--- config.mk ---
export PLATFORM = ihp-sg13g2
export DESIGN_NAME = tt_um_restoring_divider4
export DESIGN_NICKNAME = d
export VERILOG_FILES = /design/src/rtl/tt_um_restoring_divider4.sv
export SDC_FILE = /design/constraint.sdc
export NUM_CORES = 1
export LEC_CHECK = 0
export BUFFER_PORTS_ARGS = -buffer_cell sg13g2_buf_2
export CAP_MARGIN = 0
export CORE_UTILIZATION = 55
export CTS_BUF_LIST = sg13g2_buf_8 sg13g2_buf_16
export DETAILED_ROUTE_END_ITERATION = 7
export HOLD_SLACK_MARGIN = 0.03
export PLACE_DENSITY = 0.82
export SYNTH_ARGS = -nofsm -noshare
export SYNTH_HDL_FRONTEND = slang
export SYNTH_SLANG_ARGS = --single-unit
export TNS_END_PERCENT = 10
--- constraint.sdc ---
create_clock -name clk -period 2.05 [get_ports clk]
set_input_delay 0.41 -clock clk [delete_from_list [all_inputs] [get_ports clk]]
set_output_delay 0.41 -clock clk [all_outputs]
set_load 0.05 [all_outputs]
--- src/rtl/tt_um_restoring_divider4.sv ---
`default_nettype none
// ============================================================================
//  Module   : tt_um_restoring_divider4
//  Purpose  : 4-bit unsigned restoring divider. One restoring step per clock
//             (MSB first, 5-bit partial remainder), with a registered
//             quotient/remainder and a divide-by-zero flag.
//  Ports    : clk      - clock, rising edge
//             rst      - asynchronous active-high reset
//             ui_in    - [3:0] dividend N, [7:4] divisor D
//             uio_in   - [0] start request, [7:1] ignored
//             uo_out   - [3:0] quotient Q, [7:4] remainder R (registered)
//             uio_out  - [7] done, [6] busy, [5] div0, [4:0] zero
//             uio_oe   - constant 8'b1110_0000
//             ena      - ignored
//  Options  : DIV_EARLY_EXIT_EN - when defined, N<D (D!=0) completes at the
//             capture edge with Q=0, R=N instead of running four steps.
//  Revision : 1.0 - initial release
// ============================================================================
module tt_um_restoring_divider4 (
    input  logic       clk,
    input  logic       rst,
    input  logic [7:0] ui_in,
    input  logic [7:0] uio_in,
    output logic [7:0] uo_out,
    output logic [7:0] uio_out,
    output logic [7:0] uio_oe,
    input  logic       ena
);

    localparam logic [7:0] c_UIO_OE    = 8'b1110_0000;
    localparam logic [1:0] c_LAST_STEP = 2'd3;

    typedef enum logic [1:0] {
        IDLE = 2'd0,
        CALC = 2'd1,
        DONE = 2'd2
    } state_t;

    state_t r_state;
    state_t w_state_next;

    logic [3:0] r_dividend;
    logic [3:0] r_divisor;
    logic [4:0] r_prem;
    logic [3:0] r_qacc;
    logic [1:0] r_count;
    logic [3:0] r_quot;
    logic [3:0] r_rem;
    logic       r_div0;

    logic       w_start;
    logic [3:0] w_n;
    logic [3:0] w_d;
    logic       w_d_zero;
    logic       w_fast;
    logic       w_done;
    logic       w_busy;
    logic [4:0] w_shift;
    logic [5:0] w_diff;
    logic       w_ge;
    logic [4:0] w_prem_next;
    logic [3:0] w_q_next;
    logic       w_unused;

    assign w_start  = uio_in[0];
    assign w_n      = ui_in[3:0];
    assign w_d      = ui_in[7:4];
    assign w_d_zero = (w_d == 4'd0);
    assign w_unused = &{1'b0, ena, uio_in[7:1]};

`ifdef DIV_EARLY_EXIT_EN
    // Quotient is trivially zero when the dividend is below the divisor.
    assign w_fast = !w_d_zero && (w_n < w_d);
`else
    assign w_fast = 1'b0;
`endif

    // One restoring step: shift in the next dividend bit, trial-subtract D.
    // The extra MSB of w_diff is the borrow, i.e. "result negative".
    assign w_shift     = {r_prem[3:0], r_dividend[3]};
    assign w_diff      = {1'b0, w_shift} - {2'b00, r_divisor};
    assign w_ge        = ~w_diff[5];
    assign w_prem_next = w_ge ? w_diff[4:0] : w_shift;
    assign w_q_next    = {r_qacc[2:0], w_ge};

    // ------------------------------------------------------------------
    // State register
    // ------------------------------------------------------------------
    always_ff @(posedge clk or posedge rst) begin
        if (rst) begin
            r_state <= IDLE;
        end else begin
            r_state <= w_state_next;
        end
    end

    // ------------------------------------------------------------------
    // Next state and status outputs
    // ------------------------------------------------------------------
    always_comb begin
        w_state_next = r_state;
        w_done       = 1'b0;
        w_busy       = 1'b0;
        case (r_state)
            IDLE: begin
                if (w_start) begin
                    if (w_d_zero || w_fast) begin
                        w_state_next = DONE;
                    end else begin
                        w_state_next = CALC;
                    end
                end
            end
            CALC: begin
                w_busy = 1'b1;
                if (r_count == c_LAST_STEP) begin
                    w_state_next = DONE;
                end
            end
            DONE: begin
                w_busy       = 1'b1;
                w_done       = 1'b1;
                w_state_next = IDLE;
            end
            default: begin
                w_state_next = IDLE;
            end
        endcase
    end

    // ------------------------------------------------------------------
    // Datapath
    // ------------------------------------------------------------------
    always_ff @(posedge clk or posedge rst) begin
        if (rst) begin
            r_dividend <= 4'd0;
            r_divisor  <= 4'd0;
            r_prem     <= 5'd0;
            r_qacc     <= 4'd0;
            r_count    <= 2'd0;
            r_quot     <= 4'd0;
            r_rem      <= 4'd0;
            r_div0     <= 1'b0;
        end else begin
            case (r_state)
                IDLE: begin
                    if (w_start) begin
                        r_dividend <= w_n;
                        r_divisor  <= w_d;
                        r_prem     <= 5'd0;
                        r_qacc     <= 4'd0;
                        r_count    <= 2'd0;
                        // Short-circuit outcomes are written straight to the
                        // result registers since DONE is entered next.
                        if (w_d_zero) begin
                            r_quot <= 4'hF;
                            r_rem  <= w_n;
                            r_div0 <= 1'b1;
                        end else if (w_fast) begin
                            r_quot <= 4'd0;
                            r_rem  <= w_n;
                            r_div0 <= 1'b0;
                        end
                    end
                end
                CALC: begin
                    r_prem     <= w_prem_next;
                    r_qacc     <= w_q_next;
                    r_dividend <= {r_dividend[2:0], 1'b0};
                    r_count    <= r_count + 2'd1;
                    if (r_count == c_LAST_STEP) begin
                        r_quot <= w_q_next;
                        r_rem  <= w_prem_next[3:0];
                        r_div0 <= 1'b0;
                    end
                end
                default: begin
                end
            endcase
        end
    end

    assign uo_out  = {r_rem, r_quot};
    assign uio_out = {w_done, w_busy, r_div0, 5'b00000};
    assign uio_oe  = c_UIO_OE;

endmodule
`default_nettype wire
After elaboration in Yosys (flattened, before gate mapping)
Index checks and enable logic that the tools add are counted.
- register bits: 28
- RAM bits: 0
- bits in latches: 0
- logic and storage cells: 53
- memories: 0
- memory bits (read-only): 0
- $mul: 0
- reductions and logical operators: 8
- bitwise gates (word level): 1
- eq/ne operators: 6
- muxes and demuxes: 27
- divide/modulo/power cells: 0
- $add $sub $neg: 2
- magnitude comparators: 0
- shifts and indexed selects: 0
- operators with widths (cell ; number):
    4-bit two-way mux ; 9
    4-bit case mux with 2 select lines ; 4
    2-bit two-way mux ; 4
    2-bit case mux with 2 select lines ; 2
    2-bit inequality test, second input constant ; 3
    3-bit case mux with 2 select lines ; 1
    2-bit AND reduction ; 3
    5-bit by 4-bit subtractor with 6-bit output ; 1
    1-bit two-way mux ; 5
    2-bit equality test, second input constant ; 2
    4-bit logical NOT ; 1
    4-bit AND reduction ; 1
    3-bit two-way mux ; 1
    2-bit by 1-bit adder with 2-bit output, second input constant ; 1
    2-bit by 1-bit equality test with 1-bit output, second input constant ; 1
    2-bit logical NOT ; 1
    1-bit case mux with 2 select lines ; 1
    2-bit nonzero test ; 1
    2-bit OR reduction ; 1
    1-bit NOT ; 1

Logic depth before layout (Yosys ltp)
- depth after elaboration: 4
- mapped depth: 8

Worst setup path before layout
Ideal clock, no wire load.
- path type: input-to-reg
- start point: input port ui_in[7]
- end point: register r_rem[0]
- library setup time: 120 ps
- path buffers: 1
- setup slack: 773 ps
- stages: 8
- arrival time: 1157 ps
- data required time: 1930 ps
- cells stage by stage: nor4_2 > nand2_1 > a21o_1 > buf_4 > inv_2 > nand3b_1 > mux2_1 > nand3_1
- longest elaborated chain between the ends: 3
- ends and longest elaborated chain (item ; RTL line ; text):
    from (decl) ; 22 ; input logic [7:0] ui_in,
    4-bit logical NOT ; 68 ; assign w_d_zero = (w_d == 4'd0);
    2-bit inequality test (no source line) ; -- ;
    4-bit AND reduction (no source line) ; -- ;
    to (signal assigned) ; 157 ; r_rem <= w_n;
    to (signal assigned) ; 161 ; r_rem <= w_n;
    to (signal assigned) ; 173 ; r_rem <= w_prem_next[3:0];
    to (decl) ; 48 ; logic [3:0] r_rem;
No other way between the ends.
A chain may end at the register's enable or synchronous reset.

Final worst setup path
- start point: register r_state[0]
- end point: output port uio_out[6]
- longest elaborated chain between the ends: 3
- elaborated cells on any way between the ends: 4
- ends and longest elaborated chain (item ; RTL line ; text):
    from (decl) ; 39 ; state_t r_state;
    from (signal assigned) ; 93 ; r_state <= w_state_next;
    2-bit by 1-bit equality test with 1-bit output / 2-bit equality test (equally long branches) ; 104 ; case (r_state)
    2-bit OR reduction (no source line) (*) ; -- ;
    1-bit two-way mux (*) ; 104 ;
    to (decl) ; 25 ; output logic [7:0] uio_out,
Every way passes the cells marked *; elsewhere a longest branch is shown, timed or not.

==> impl_metrics.toml <==
[power]
power_frac_comb_pct = 39.9
power_density_nw_per_um2 = 794.7
p_sw_share_pct = 35.15
pwr-share-clk_pct = 11.9
vdd_drop_max_mv = 4.837
internal_power_mw = 1.624
p_leak_nw = 122.4
sequentialPowerShare_pct = 48.2
p_sw_mw = 0.8804

[timing]
worst_pin_slew_ps = 261.6
fin_crit_sh_pct = 66.83
setup_viol = 0
finalCriticalPeriod_ps = 1370
setup_tns_ps = 0
rsz0062_at_grt = "no"
slew_headroom_pct = 89.57
drv_fanout = 0
skew_ps = 1.445
fmax_ghz = 0.7299
final_hold_viol_count = 0
finalMaxSlewViolations = 0
hold_ws_ps = 291.6
fin_ws_ps = 680.0

[global_routing]
grt.total_usage_pct = 6.761
grt_pass1_vias = 1374
antenna_found_initial = 0
grt_pass1_wl_mm = 8.366
grt_max_degree = 9
grt_overflow_total = 0

[detailed_routing]
wl_metal2_mm = 2.442
routed_via_density = 6.000
dr_wl_metal3_mm = 2.250
routed_wl_mm = 5.005
dr.pass1.iters = 4
drc = 0
dr_wl_metal4_microns = 283
wl_per_cell_microns = 22.85
vias = 1314
drtAntennaViolNets = 0
drtIter0Drc = 94

[clock_network]
clock_tree.buffer_depth = 2
cts_buffers = 5
cts_hold_buffers = 0
cts_tree = "built"
path_clk_slew_ps = 30
h-tree-depth = 2
insertion_delay_ps = 140
cts_resized = 0
postCtsSetupRepairBufs = 0
clockRootBuffer = "buf_8"
clock-sinks = 28

[synth]
synthesis.instances = 192
ys_ff_latch = 28
synth_area_per_cell_sq_um = 14.82
synthFlopType = "dfrbpq_1"
ys_top_cells_by_area = "dfrbpq_1, o21ai_1, nand2_1"
ys_seq_area_share_pct = 48.22
post-synth-top-count-cell = "dfrbpq_1"
netlist_area_sq_um = 2845
synth_top_cell_by_area = "dfrbpq_1"
synth_top_area_share_pct = 48.22
ys_types = 30
synth_common_cells = "dfrbpq_1, nand2_1, o21ai_1, buf_1, inv_1"
ys_warn_count = 1

[die]
boundaryPins = 43
die_h_microns = 106.9
fp.coreArea_sq_um = 4866
die_w_microns = 106.9
start_util_pct = 58.46
dieArea_sq_um = 11430
fp-row-count = 18
nWellTaps = 0

[worst_setup_path]
cp_max_fo = 7
start_kind = "register"
crit_arrival_ps = 960
required_ps = 1640
cp_cell_sequence = "inv_1, nor2_1, or2_1, buf_2"
rrSetupSlack_ps = 710
critPathKind = "register to output pin"
crit_path_end_kind = "output pin"
max_stage_delay_ps = 240
slowest_stage = "dfrbpq_1"

[place]
pre_cts_ws_ps = 645.5
gp_congestion = 0.5704
io_buffers = 21
place_hpwl_mm = 4.103

[finish]
syn2layout_area_growth_pct = 10.78
diodes = 0
finalNetCount = 240
fillCellCount = 254
drive_gt1_share_pct = 13.70

[job]
maxCapViolCount = 0

[status]
status = "complete, no violations"

[worst_hold_path]
hold_class = "register to register"
final cells by class:
class                      instances  area [sq um]  share of cell area, %
inverter                          19         105.2                  3.339
sequential                        28          1372                  43.52
timing repair buffer              34         284.9                  9.039
tie                               13         94.35                  2.994
clock buffer                       5         117.9                  3.742
multi-input combinational        120          1178                  37.36
path summary, 6_finish.rpt:
check,startpoint,to,cells after the start
setup / recovery,r_state[0],uio_out[6],4
hold / removal,r_dividend[2],r_dividend[2],2
setup reg to reg,r_dividend[3],r_rem[3],6
hold reg to reg,r_dividend[2],r_dividend[2],2
max in group asynchronous,rst,r_prem[0],4
min in group asynchronous,rst,r_quot[3],2
per-layer routing:
metal,share of wire [%],global-route usage [%],vias up
Metal5,0.58,0,-
Metal1,-,-,696
Metal2,49,17.04,572
Metal3,45,10.56,43
Metal4,5.7,0.2570,3
power by group through the flow:
stage / combinational, mW / sequential [mW] / clock, mW
6_report: 1.00 / 1.21 / 0.299
5_1_grt: 1.11 / 1.23 / 0.327
4_1_cts: 0.998 / 1.21 / 0.305
3_5_place_dp: 0.992 / 1.21 / 0
3_3_place_gp: 0.965 / 1.20 / 0
2_1_floorplan: 0.669 / 1.29 / 0
flip-flops by register name, summed over array words and instances (netlist names):
name,flops
r_count,2
r_state,2
r_qacc,3
r_dividend,4
r_divisor,4
r_div0,1
r_quot,4
r_rem,4
r_prem,4
placed cells by master (no fill, tap or decap), types with 6 or more instances in the layout:
cell	n
dfrbpq_1	28
a21oi_1	8
buf_1	13
nor2_1	6
buf_2	21
nand2_1	26
tielo	10
a22oi_1	8
o21ai_1	23
and2_1	7
inv_1	18
cell families (layout without fill, tap and decap cells):
group                  after synthesis  in the layout  share of synthesized area (%)
AO/OA/AOI/OAI                       48             48                          17.27
XOR/XNOR                             5              5                          2.551
buffers and inverters               42             58                          9.886
flip-flops                          28             28                          48.22
multiplexers                         3              3                          1.977
other                                2             13                         0.5103
AND/OR/NAND/NOR                     64             64                          19.58
through the flow:
stage / util, % / area, sq um / instances / power (mW)
floorplan: - / 2925 / 203 / 1.961
global placement: 62.34 / 3034 / 214 / 2.164
detailed placement: 62.34 / 3034 / 214 / 2.204
CTS: 64.77 / 3152 / 219 / 2.508
global route: 64.77 / 3152 / 219 / 2.669
finish: 64.77 / 3152 / 219 / 2.504
critical path, delay by kind of cell (launching register included):
kind | cells | cell delay [ps]
buffers and inverters | 2 | 210
and+or+nand+nor | 2 | 360
DFF | 1 | 240
(Power assumes the default switching activity.)
